[config.mk]
export PLATFORM = ihp-sg13g2
export DESIGN_NAME = uart_rx_fifo
export DESIGN_NICKNAME = d
export VERILOG_FILES = /design/src/rtl/uart_rx_fifo.sv
export SDC_FILE = /design/constraint.sdc
export NUM_CORES = 1
export LEC_CHECK = 0
export ABC_AREA = 1
export ABC_CLOCK_PERIOD_IN_PS = 1300
export BUFFER_PORTS_ARGS = -buffer_cell sg13g2_buf_2
export CORE_ASPECT_RATIO = 0.75
export CORE_MARGIN = 20
export CORE_UTILIZATION = 44
export CTS_CLUSTER_SIZE = 7
export DETAILED_ROUTE_END_ITERATION = 10
export GPL_TIMING_DRIVEN = 1
export PLACE_DENSITY = 0.72
export SLEW_MARGIN = 20
export SYNTH_ARGS = -nofsm -noshare
export SYNTH_HDL_FRONTEND = slang
export SYNTH_SLANG_ARGS = --single-unit
[constraint.sdc]
create_clock -name clk -period 1.3 [get_ports clk]
set_input_delay 0.065 -clock clk [delete_from_list [all_inputs] [get_ports clk]]
set_output_delay 0.065 -clock clk [all_outputs]
set_load 0.02 [all_outputs]
[src/rtl/uart_rx_fifo.sv]
// uart_rx_fifo
//   8N1 UART receiver (LSB first, idle high) feeding a small receive FIFO.
//   The serial input is brought into the clk domain through a two-flop
//   synchronizer. Bytes with a valid stop bit are pushed into the FIFO.
//   Bad stop bits and bytes lost to a full FIFO raise sticky error flags.
//
// Parameters
//   CLKS_PER_BIT : clk cycles per serial bit (even, >= 4)
//   FIFO_DEPTH   : receive FIFO entries (power of two, >= 2)
//
// Ports
//   clk        : system clock, rising edge
//   reset      : synchronous, active-high reset
//   rx         : asynchronous serial input line
//   rd_en      : pop the FIFO head (ignored while empty)
//   err_clr    : clear frame_err and overrun (a same-cycle set wins)
//   rd_data    : FIFO head byte, valid while rx_valid=1
//   rx_valid   : FIFO non-empty
//   fifo_full  : FIFO holds FIFO_DEPTH bytes
//   frame_err  : sticky, a stop bit was sampled low
//   overrun    : sticky, a byte completed while the FIFO was full
module uart_rx_fifo #(
    parameter int CLKS_PER_BIT = 16,
    parameter int FIFO_DEPTH   = 4
) (
    input  logic       clk,
    input  logic       reset,
    input  logic       rx,
    input  logic       rd_en,
    input  logic       err_clr,
    output logic [7:0] rd_data,
    output logic       rx_valid,
    output logic       fifo_full,
    output logic       frame_err,
    output logic       overrun
);

    localparam int CW = $clog2(CLKS_PER_BIT);
    localparam int AW = $clog2(FIFO_DEPTH);
    localparam logic [CW-1:0] HALF_M1 = CW'(CLKS_PER_BIT / 2 - 1);
    localparam logic [CW-1:0] FULL_M1 = CW'(CLKS_PER_BIT - 1);

    typedef enum logic [2:0] {
        IDLE,
        START,
        DATA,
        STOP,
        WAIT_HIGH
    } state_t;

    // ------------------------------------------------------------------
    // Input synchronizer (resets to the idle-high line level)
    // ------------------------------------------------------------------
    logic rx_meta;
    logic rxs;

    always_ff @(posedge clk) begin
        if (reset) begin
            rx_meta <= 1'b1;
            rxs     <= 1'b1;
        end else begin
            rx_meta <= rx;
            rxs     <= rx_meta;
        end
    end

    // ------------------------------------------------------------------
    // Receive FSM
    // ------------------------------------------------------------------
    state_t        state_q, state_d;
    logic [CW-1:0] cnt_q, cnt_d;
    logic [2:0]    idx_q, idx_d;
    logic [7:0]    shreg_q, shreg_d;
    logic          push;
    logic          ferr_set;

    always_ff @(posedge clk) begin
        if (reset) begin
            state_q <= IDLE;
            cnt_q   <= '0;
            idx_q   <= '0;
            shreg_q <= '0;
        end else begin
            state_q <= state_d;
            cnt_q   <= cnt_d;
            idx_q   <= idx_d;
            shreg_q <= shreg_d;
        end
    end

    always_comb begin
        state_d  = state_q;
        cnt_d    = cnt_q + CW'(1);
        idx_d    = idx_q;
        shreg_d  = shreg_q;
        push     = 1'b0;
        ferr_set = 1'b0;

        unique case (state_q)
            IDLE: begin
                cnt_d = '0;
                if (!rxs) begin
                    state_d = START;
                end
            end

            // Half a bit in: re-check the start bit so that short
            // glitches are rejected and later samples land mid-bit.
            START: begin
                if (cnt_q == HALF_M1) begin
                    cnt_d = '0;
                    if (rxs) begin
                        state_d = IDLE;
                    end else begin
                        state_d = DATA;
                        idx_d   = '0;
                    end
                end
            end

            DATA: begin
                if (cnt_q == FULL_M1) begin
                    cnt_d          = '0;
                    shreg_d[idx_q] = rxs;
                    if (idx_q == 3'd7) begin
                        state_d = STOP;
                    end else begin
                        idx_d = idx_q + 3'd1;
                    end
                end
            end

            // shreg_q is complete here: bit 7 was written on DATA exit.
            STOP: begin
                if (cnt_q == FULL_M1) begin
                    cnt_d = '0;
                    if (rxs) begin
                        push    = 1'b1;
                        state_d = IDLE;
                    end else begin
                        ferr_set = 1'b1;
                        state_d  = WAIT_HIGH;
                    end
                end
            end

            // A low line after a framing error is not a new start bit.
            WAIT_HIGH: begin
                cnt_d = '0;
                if (rxs) begin
                    state_d = IDLE;
                end
            end

            default: begin
                state_d = IDLE;
                cnt_d   = '0;
            end
        endcase
    end

    // ------------------------------------------------------------------
    // Receive FIFO: pointers carry one extra wrap bit for full/empty
    // ------------------------------------------------------------------
    logic [7:0]  mem [FIFO_DEPTH];
    logic [AW:0] wr_ptr;
    logic [AW:0] rd_ptr;
    logic        empty;
    logic        full;
    logic        do_pop;
    logic        do_push;
    logic        ovr_set;

    assign empty = (wr_ptr == rd_ptr);
    assign full  = (wr_ptr[AW] != rd_ptr[AW]) &&
                   (wr_ptr[AW-1:0] == rd_ptr[AW-1:0]);

    // A pop frees the slot the same-cycle push needs, so a full FIFO
    // still accepts the byte when it is being read at the same time.
    assign do_pop  = rd_en && !empty;
    assign do_push = push && (!full || do_pop);
    assign ovr_set = push && full && !do_pop;

    always_ff @(posedge clk) begin
        if (reset) begin
            wr_ptr <= '0;
            rd_ptr <= '0;
            for (int unsigned i = 0; i < FIFO_DEPTH; i++) begin
                mem[AW'(i)] <= '0;
            end
        end else begin
            if (do_push) begin
                mem[wr_ptr[AW-1:0]] <= shreg_q;
                wr_ptr              <= wr_ptr + 1'b1;
            end
            if (do_pop) begin
                rd_ptr <= rd_ptr + 1'b1;
            end
        end
    end

    assign rd_data   = mem[rd_ptr[AW-1:0]];
    assign rx_valid  = !empty;
    assign fifo_full = full;

    // ------------------------------------------------------------------
    // Sticky error flags (set wins over clear)
    // ------------------------------------------------------------------
    always_ff @(posedge clk) begin
        if (reset) begin
            frame_err <= 1'b0;
            overrun   <= 1'b0;
        end else begin
            if (ferr_set) begin
                frame_err <= 1'b1;
            end else if (err_clr) begin
                frame_err <= 1'b0;
            end

            if (ovr_set) begin
                overrun <= 1'b1;
            end else if (err_clr) begin
                overrun <= 1'b0;
            end
        end
    end

endmodule

==> results of run 1 <==
==> layout make-up <==
class                   instances  area [sq um]  area share
repair buffers                 50           523      0.0760
tie cells                      62           450      0.0654
inverters                      21           118      0.0171
multi-input cells             273          2350       0.341
clock buffers                  17           392      0.0570
clock inverters                 2          10.9     0.00158
flip-flops and latches         62          3040       0.442
==> per-stage QoR <==
step                      total power [mW]  worst slack (ns)   util  std cells  hold WS (ns)
after detailed placement              2.98           0.00913  0.513        460         0.239
after global placement                2.98             0.123  0.513        460         0.232
after global routing                  4.60           -0.0225  0.558        487        0.0771
after CTS                             4.46            0.0256  0.550        482        0.0298
final                                 4.44            0.0880  0.558        487        0.0654
after floorplan                       2.92             0.183      -        431         0.162
==> synthesized netlist by cell type <==
cell type  count  area, sq um
nand2_1      102          740
dfrbpq_1      62         3040
nand3_1       43          390
a21oi_1       34          308
nor2_1        26          189
inv_1         19          103
nor3_1        17          154
a22oi_1        8         86.8
buf_1          8         58.1
nor2b_1        7         63.5
o21ai_1        7         63.5
nand2_2        6         65.3
nor4_1         5         54.4
xnor2_1        5         72.6
buf_8          4         94.3
nor2_2         4         43.5
a21oi_2        3         43.5
nand2b_1       3         27.2
inv_2          2         14.5
buf_4          1         14.5
nand2b_2       1         14.5
nand3b_1       1         12.7
nor2b_2        1         12.7
tiehi          1         7.26
==> final timing paths <==
check,startpoint,to,slack [ns],depth (start not counted)
max,state_q[1]$_SDFFE_PP0P_,mem[3][7]$_DFFE_PP_,0.09,9
max reg2reg,state_q[1]$_SDFFE_PP0P_,mem[3][7]$_DFFE_PP_,0.09,9
min,reset,shreg_q[3]$_SDFFE_PP0P_,0.07,4
min reg2reg,cnt_q[0]$_SDFF_PP0_,cnt_q[0]$_SDFF_PP0_,0.27,1
==> cell usage in the layout, fill, tap and decap left out, types with 2 or more instances in the layout <==
master | synthesis | layout
xnor2_1 | 5 | 5
nor3_1 | 17 | 17
nor4_1 | 5 | 5
nand2b_1 | 3 | 3
inv_2 | 2 | 2
nand2_2 | 6 | 6
nor2b_1 | 7 | 7
inv_1 | 19 | 21
nand3_1 | 43 | 43
nand2_1 | 102 | 102
buf_1 | 8 | 22
dlygate4sd3_1 | 0 | 3
tiehi | 1 | 62
dfrbpq_1 | 62 | 61
nor2_1 | 26 | 25
o21ai_1 | 7 | 7
buf_8 | 4 | 22
a21oi_2 | 3 | 3
a21oi_1 | 34 | 34
a22oi_1 | 8 | 8
buf_2 | 0 | 19
nor2_2 | 4 | 5
==> cell families after synthesis <==
family | after synthesis | synth area share
compound gates | 52 | 0.0886
simple gates | 216 | 0.312
xor+xnor | 5 | 0.0128
other cells | 1 | 0.00128
flops | 62 | 0.536
buf+inv | 34 | 0.0502
==> state kept, by name, indices dropped and copies added, names as in the netlist, 3 cells and up, named ones only <==
register / count
mem: 32
shreg_q: 8
cnt_q: 4
idx_q: 3
rd_ptr: 3
state_q: 3
wr_ptr: 3
==> power by group <==
group	internal (mW)	switching, mW
Sequential	2.65	0.0296
Combinational	0.0969	0.198
Clock	0.930	0.539
==> layer usage <==
| layer | wire length [um] | vias to the layer above | part of all wire | global-route usage |
|---|---|---|---|---|
| Metal5 | 0 | - | 0 | 0 |
| Metal4 | 148 | 0 | 0.015 | 0.000760 |
| Metal3 | 4740 | 36 | 0.48 | 0.106 |
| Metal2 | 4900 | 1164 | 0.50 | 0.129 |
| Metal1 | - | 1447 | - | - |
==> critical path: stages, from the launching register on <==
cell and delay, ns:
dfrbpq_1 0.20, inv_2 0.05, nor2_2 0.08, nand3_1 0.11, nor2_2 0.11, nor2b_2 0.20
nand2_2 0.13, buf_8 0.11, nand3_1 0.04, nand2_1 0.06
==> what timing repair did <==
| item | 4_1_cts | 5_1_grt |
|---|---|---|
| hold buffers | 3 | 0 |
| setup endpoints to repair | 1 | 35 |
| pin swaps | 0 | 3 |
| setup buffers | 0 | 5 |
| gates resized for setup | 1 | 8 |
| hold endpoints to repair | 3 | 0 |
==> results.cfg, run 1 <==
[run_status]
failed_checks = fanout limit
outcome = complete, but fails checks

[place]
dp.final_hpwl_um = 7310
dpl-instance-area_sq_mm = 0.00633
port_buffers = 16
gp_congestion = 0.486

[timing]
setup_viol = 0
period_share = 0.932
worstMarginPinSlew_ns = 0.245
slew-limit-headroom = 0.902
fmax_ghz = 0.825
period_needed_ns = 1.21
setup_tns_ns = 0
clock_skew_ns = 0.00283
slew_viol_final = 0
final_hold_viol_count = 0
drv_fanout = 1

[clocking]
clkSinkCount = 62
cts_buffer_depth = 2
clkLatencyLatePin_ns = 0.33
clk_pin_slew_ns = 0.03
cts_buffers = 17
cts_tree = done
cts-htree-levels = 4
cts_root_buffer = buf_4

[synth]
synth_area_sq_mm = 0.00567
avgSynthCellArea_sq_um = 15.3
synth_cells = 370
seq_area_frac_synth = 0.536
synth_seq_cells = 62
synthDistinctLibCells = 24
ys_warn_count = 1

[die]
start_util = 0.460
die-area_sq_mm = 0.0237
dieHeight_um = 138
rows = 25
n_tap_cell = 0
boundaryPins = 17
core-area_sq_mm = 0.0123
die-width_um = 171

[drt]
via_per_inst = 5.44
drc = 0
vias = 2647
drt.antenna.violating_nets = 0
drt-total-wl_um = 9790
drt_iter0_markers = 137
first_pass_iters = 4
wire_per_inst_um = 20.1

[setup_path]
critPathCaptureType = flop
cp.required_ns = 1.51
critPathKind = flop to flop
crit_fanout = 8
worst_setup_path_start_kind = flop
arrival_ns = 1.42

[layout]
drive_gt1_frac = 0.125
areaGrowthSynthToFinish_pct = 21.3
antennaDiodeCount = 0
final_cell_area_sq_mm = 0.00688
finish.net_count = 492
nFillCells = 687

[global_routing]
grt_first_pass_wirelength_um = 15900
track_usage = 0.0586
overflow = 0
grt_pass1_vias = 2687
grt_max_degree = 17
antenna_found_initial = 0

[pwr]
power_density_mw_per_mm2 = 646
total_leakage_power_nw = 373
irDropWorstVdd_uv = 8810

[worst_hold_path]
hp-class = input port to flop

[flow_run]
maxCapViolCount = 0
Power figures use the tool's default switching activity.
==> inputs of run 2 (changes only) <==
--- a/config.mk
+++ b/config.mk
@@ -14,7 +14,7 @@
 export CTS_CLUSTER_SIZE = 7
 export DETAILED_ROUTE_END_ITERATION = 10
 export GPL_TIMING_DRIVEN = 1
-export PLACE_DENSITY = 0.72
+export PLACE_DENSITY_LB_ADDON = 0.12
 export SLEW_MARGIN = 20
 export SYNTH_ARGS = -nofsm -noshare
 export SYNTH_HDL_FRONTEND = slang
==> run 2 against run 1 <==
Effect of this change:
- the flow still finishes with violations (fanout limit)
- global-route usage increased by 0.49 points
- die area did not move
- design area increased by 0.58%
- cell count up 1.2%
- sequential share of layout area decreased by 0.23 points
- critical path type unchanged
- critical endpoint is now mem[1][3]$_SDFFCE_PN0P_
==> results.cfg, run 2 (same netlist as run 1, synthesis figures left out) <==
[setup_path]
arrival_ns = 1.43
critPathCaptureType = flop
reg2reg_depth = 9
rr_endpoint = mem[1][3]$_SDFFCE_PN0P_
r2r_start = rd_ptr[1]$_SDFFE_PP0P_
critPathKind = flop to flop
cp.required_ns = 1.51
r2r_slack_ns = 0.09
crit_fanout = 8
worst_setup_path_start_kind = flop

[timing]
clock_skew_ns = 0.00411
slew_viol_final = 0
hold_slack_ns = 0.0147
fmax_ghz = 0.824
period_share = 0.933
drv_fanout = 1
period_needed_ns = 1.21
final_hold_viol_count = 0
worstMarginPinSlew_ns = 0.232
setup_viol = 0
slew-limit-headroom = 0.908

[die]
n_tap_cell = 0
boundaryPins = 17
die-area_sq_mm = 0.0237
dieHeight_um = 138
start_util = 0.460
rows = 25
core-area_sq_mm = 0.0123
die-width_um = 171

[layout]
top_regs = mem x32, shreg_q x8, cnt_q x4
antennaDiodeCount = 0
drive_gt1_frac = 0.134
top_register = mem
layout_commonest_cell = nand2_1
finish.net_count = 498
final_cell_mix = nand2_1 (102), tiehi (62), dfrbpq_1 (60)
largest_reg_flops = 32
fin_cells = 493
areaGrowthSynthToFinish_pct = 22.0

[global_routing]
grt_max_degree = 17
track_usage = 0.0635
grt_first_pass_wirelength_um = 16900
antenna_found_initial = 0
overflow = 0
grt_pass1_vias = 2818

[clocking]
cts_buffers = 17
cts_buffer_depth = 2
clk_pin_slew_ns = 0.03
cts-htree-levels = 4
cts_tree = done
cts_root_buffer = buf_4
clkLatencyLatePin_ns = 0.33
clkSinkCount = 62

[worst_hold_path]
whs_path_depth = 4
holdCritStartpoint = rd_en
holdPathEnd = overrun$_SDFFE_PP0P_
hp-class = input port to flop

[drt]
drc = 0
wl_metal2_um = 5040
first_pass_iters = 4
via_per_inst = 5.40
drt.antenna.violating_nets = 0
drt-total-wl_um = 10300
vias = 2663
route.metal4.wl_um = 282
drt_iter0_markers = 131
wire_per_inst_um = 20.9
routed-wl-metal3_um = 4980

[pwr]
irDropWorstVdd_uv = 9400
swShare = 0.174
p_sw_mw = 0.775
total_leakage_power_nw = 367
p_int_mw = 3.69
p_seq_frac = 0.599
clkPwrFrac = 0.329
power_density_mw_per_mm2 = 646
p_comb_frac = 0.072
power.total_mw = 4.47

[place]
place_inst = 460
port_buffers = 16
gp_congestion = 0.472
dp.final_hpwl_um = 7600

[run_status]
failed_checks = fanout limit
outcome = complete, but fails checks

[flow_run]
maxCapViolCount = 0
## run 2: routing by layer
layer | share of wire | GRT usage | up-vias
Metal1 | - | - | 1464
Metal2 | 0.49 | 0.142 | 1141
Metal3 | 0.48 | 0.115 | 56
Metal4 | 0.027 | 0 | 2
Metal5 | 0.00049 | 0 | -
## run 2: worst max-delay path by stage
stage / from / end / cells past startpoint
floorplan: wr_ptr[0]$_SDFFE_PP0P_ / mem[0][0]$_SDFFCE_PN0P_ / 9
global placement: cnt_q[0]$_SDFF_PP0_ / mem[1][1]$_SDFFCE_PN0P_ / 9
detailed placement: state_q[1]$_SDFFE_PP0P_ / mem[2][0]$_SDFFCE_PN0P_ / 9
CTS: state_q[1]$_SDFFE_PP0P_ / mem[0][0]$_SDFFCE_PN0P_ / 9
global route: rd_ptr[1]$_SDFFE_PP0P_ / mem[0][0]$_SDFFCE_PN0P_ / 9
finish: rd_ptr[1]$_SDFFE_PP0P_ / mem[1][3]$_SDFFCE_PN0P_ / 9
## run 2: final cells by class
cell class,count,area (sq um)
timing repair buffer,56,561
multi-input combinational,273,2350
inverter,21,118
clock inverter,2,10.9
sequential,62,3040
clock buffer,17,392
fill,711,5420
tie,62,450
## run 2: repair_timing
action | 4_1_cts | 5_1_grt
endpoints found under the setup margin | 0 | 41
resized for setup | 0 | 14
hold endpoints to repair | 3 | 0
hold buffers | 2 | 0
setup buffers | 0 | 12
## run 2: power groups by stage
stage	clock network [mW]	registers (mW)	logic (mW)
final	1.47	2.67	0.320
after global routing	1.58	2.68	0.368
after CTS	1.50	2.67	0.300
after detailed placement	0	2.70	0.295
after global placement	0	2.70	0.288
after floorplan	0	2.70	0.220
## run 2: metrics by stage
stage	worst slack, ns	setup TNS (ns)	util	area, sq um
6_report	0.0870	0	0.561	6920
5_1_grt	-0.0103	-0.0446	0.561	6920
4_1_cts	0.00874	0	0.549	6770
3_5_place_dp	0.0215	0	0.513	6330
3_3_place_gp	0.0754	0	0.513	6330
2_1_floorplan	0.183	0	-	6110
## run 2: critical path, cell delays in order (launching register included)
cell	delay, ns
dfrbpq_1	0.22
xnor2_1	0.13
nand2_1	0.09
nor3_1	0.18
nor2b_2	0.10
buf_2	0.10
a21oi_2	0.07
buf_8	0.10
nand2_1	0.05
nand2_1	0.04
==> inputs of run 3 (changes only) <==
--- a/config.mk
+++ b/config.mk
@@ -5,12 +5,11 @@
 export SDC_FILE = /design/constraint.sdc
 export NUM_CORES = 1
 export LEC_CHECK = 0
-export ABC_AREA = 1
 export ABC_CLOCK_PERIOD_IN_PS = 1300
 export BUFFER_PORTS_ARGS = -buffer_cell sg13g2_buf_2
 export CORE_ASPECT_RATIO = 0.75
 export CORE_MARGIN = 20
-export CORE_UTILIZATION = 44
+export CORE_UTILIZATION = 40
 export CTS_CLUSTER_SIZE = 7
 export DETAILED_ROUTE_END_ITERATION = 10
 export GPL_TIMING_DRIVEN = 1
==> run 3 against run 2 <==
Effect of this change:
- the flow still finishes with violations (fanout limit)
- synthesized area is 1.7% higher
- first-iteration DRC count shrank 43%
- critical path depth fell by 3
- worst hold slack gained 0.0087 ns
- design area decreased by 1.2%
- combinational power down 76%
- wire length decreased by 16%
- utilization fell by 5.7 points
- die area grew 8.7%
- clock skew grew 0.0049 ns
- critical endpoint is now mem[3][4]$_DFFE_PP_
- largest cell class unchanged
==> results.cfg, run 3 <==
[setup_path]
critPathKind = flop to flop
crit_fanout = 8
r2r_slack_ns = 0.07
r2r_start = cnt_q[1]$_SDFF_PP0_
cp.required_ns = 1.51
path_cells = nand3_1 -> nor4_2 -> buf_2 -> and4_1 -> buf_8 -> mux2_1
critPathSlowestCell = dfrbpq_1
arrival_ns = 1.45
max_stage_delay_ns = 0.21
worst_setup_path_start_kind = flop
critPathCaptureType = flop
rr_endpoint = mem[3][4]$_DFFE_PP_
reg2reg_depth = 6

[synth]
seq_area_frac_synth = 0.526
synthDistinctLibCells = 32
synthTopCellsByArea = dfrbpq_1 (53%), mux2_1 (14%), nor2b_1 (6.9%)
ys_warn_count = 1
synth_top_area_cell = dfrbpq_1
synth_area_sq_mm = 0.00577
yosys_most_used_dff = dfrbpq_1
yosysMostFrequentCell = dfrbpq_1
synth_top_area_share = 0.526
avgSynthCellArea_sq_um = 20.7
synth_cells = 279
synth_commonest_cells = dfrbpq_1 (62), mux2_1 (46), nor2b_1 (44)
synth_seq_cells = 62

[timing]
setup_ws_ns = 0.0672
slew-limit-headroom = 0.885
final_hold_viol_count = 0
setup_tns_ns = 0
hold_slack_ns = 0.0234
slew_viol_final = 0
period_needed_ns = 1.23
setup_viol = 0
worstMarginPinSlew_ns = 0.288
fmax_ghz = 0.811
clock_skew_ns = 0.00902
period_share = 0.948
drv_fanout = 1

[global_routing]
grt_first_pass_wirelength_um = 14300
antenna_found_initial = 0
overflow = 0
track_usage = 0.0493
grt_pass1_vias = 2378
grt_max_degree = 17

[worst_hold_path]
hp-class = input port to flop
holdPathEnd = rd_ptr[2]$_SDFFE_PP0P_
whs_path_depth = 3
holdCritStartpoint = rd_en

[layout]
top_regs = mem x32, shreg_q x8, cnt_q x4
top_register = mem
fin_cells = 388
largest_reg_flops = 32
finish.net_count = 393
layout_commonest_cell = tiehi
final_cell_mix = tiehi (62), dfrbpq_1 (61), mux2_1 (46)
antennaDiodeCount = 0
areaGrowthSynthToFinish_pct = 18.5
final_cell_area_sq_mm = 0.00684
drive_gt1_frac = 0.126

[pwr]
p_int_mw = 3.53
total_leakage_power_nw = 452
p_comb_frac = 0.018
swShare = 0.142
clkPwrFrac = 0.354
power_density_mw_per_mm2 = 602
irDropWorstVdd_uv = 5880
p_sw_mw = 0.587
p_seq_frac = 0.627

[run_status]
outcome = complete, but fails checks
failed_checks = fanout limit

[place]
gp_congestion = 0.453
dp.final_hpwl_um = 6300
dpl-instance-area_sq_mm = 0.00637
place_inst = 365
port_buffers = 16
dpl_worst_slack_ns = 0.00833

[drt]
drt.antenna.violating_nets = 0
drt_iter0_markers = 75
wire_per_inst_um = 22.3
drc = 0
routed-wl-metal3_um = 4150
drt-total-wl_um = 8660
first_pass_iters = 4
via_per_inst = 5.57
wl_metal2_um = 4460
route.metal4.wl_um = 42
vias = 2161

[die]
n_tap_cell = 0
rows = 26
start_util = 0.425
dieHeight_um = 144
die-area_sq_mm = 0.0257
boundaryPins = 17
core-area_sq_mm = 0.0136
die-width_um = 179

[clocking]
cts_buffers = 17
clk_pin_slew_ns = 0.03
clkLatencyLatePin_ns = 0.34
clkSinkCount = 62
cts-htree-levels = 4
cts_tree = done
cts_buffer_depth = 2
cts_root_buffer = buf_4

[flow_run]
maxCapViolCount = 0
[run 3: power groups by stage]
stage | Combinational [mW] | Clock [mW] | Sequential [mW]
2_1_floorplan | 0.0561 | 0 | 2.61
3_3_place_gp | 0.0703 | 0 | 2.61
3_5_place_dp | 0.0700 | 0 | 2.61
4_1_cts | 0.0742 | 1.50 | 2.58
5_1_grt | 0.0890 | 1.58 | 2.58
6_report | 0.0761 | 1.46 | 2.58
[run 3: area by class of cell]
type,instances,area [sq um]
inverter,8,43.5
multi-input combinational,190,2450
tie,62,450
sequential,62,3040
timing repair buffer,47,450
fill,791,6750
clock buffer,17,392
clock inverter,2,10.9
[run 3: routing by layer]
layer / track usage / part of all wire / up-vias
Metal1: - / - / 1182
Metal2: 0.113 / 0.52 / 963
Metal3: 0.0863 / 0.48 / 16
Metal4: 0 / 0.0049 / 0
Metal5: 0 / 0 / -
[run 3: metrics by stage]
| stage | power (mW) | util |
|---|---|---|
| after CTS | 4.16 | 0.501 |
| after detailed placement | 2.68 | 0.469 |
| after global routing | 4.25 | 0.503 |
| after global placement | 2.68 | 0.469 |
| after floorplan | 2.66 | - |
| final | 4.12 | 0.503 |
[run 3: worst max path at each step]
stage / startpoint / endpoint / slack [ns] / cells after the start
after global placement: cnt_q[0]$_SDFF_PP0_ / shreg_q[5]$_SDFFE_PP0P_ / 0.06 / 5
after detailed placement: cnt_q[0]$_SDFF_PP0_ / mem[3][4]$_DFFE_PP_ / 0.008 / 5
after CTS: cnt_q[0]$_SDFF_PP0_ / mem[3][4]$_DFFE_PP_ / 0.005 / 5
after global routing: cnt_q[1]$_SDFF_PP0_ / mem[3][4]$_DFFE_PP_ / -0.008 / 6
after floorplan: cnt_q[0]$_SDFF_PP0_ / mem[3][0]$_DFFE_PP_ / 0.06 / 6
final: cnt_q[1]$_SDFF_PP0_ / mem[3][4]$_DFFE_PP_ / 0.07 / 6
[run 3: worst max-delay path: cells and delay by family, from the launching register on]
kind | cells | cell delay, ns
DFF | 1 | 0.21
muxes | 1 | 0.16
and+or+nand+nor | 3 | 0.50
buffers and inverters | 2 | 0.24
[run 3: cells by family after synthesis]
kind of cell,count (synthesis),synth area share
AND/OR/NAND/NOR,115,0.187
buffers and inverters,26,0.0472
AO/OA/AOI/OAI,16,0.0280
other,1,0.00126
multiplexers,54,0.197
flip-flops,62,0.526
XOR/XNOR,5,0.0126
[run 3: what timing repair did]
| action | CTS | global route |
|---|---|---|
| hold buffers | 2 | 0 |
| setup buffers | 0 | 2 |
| setup endpoints to repair | 0 | 41 |
| gates resized for setup | 0 | 3 |
| endpoints found under the hold margin | 3 | 0 |
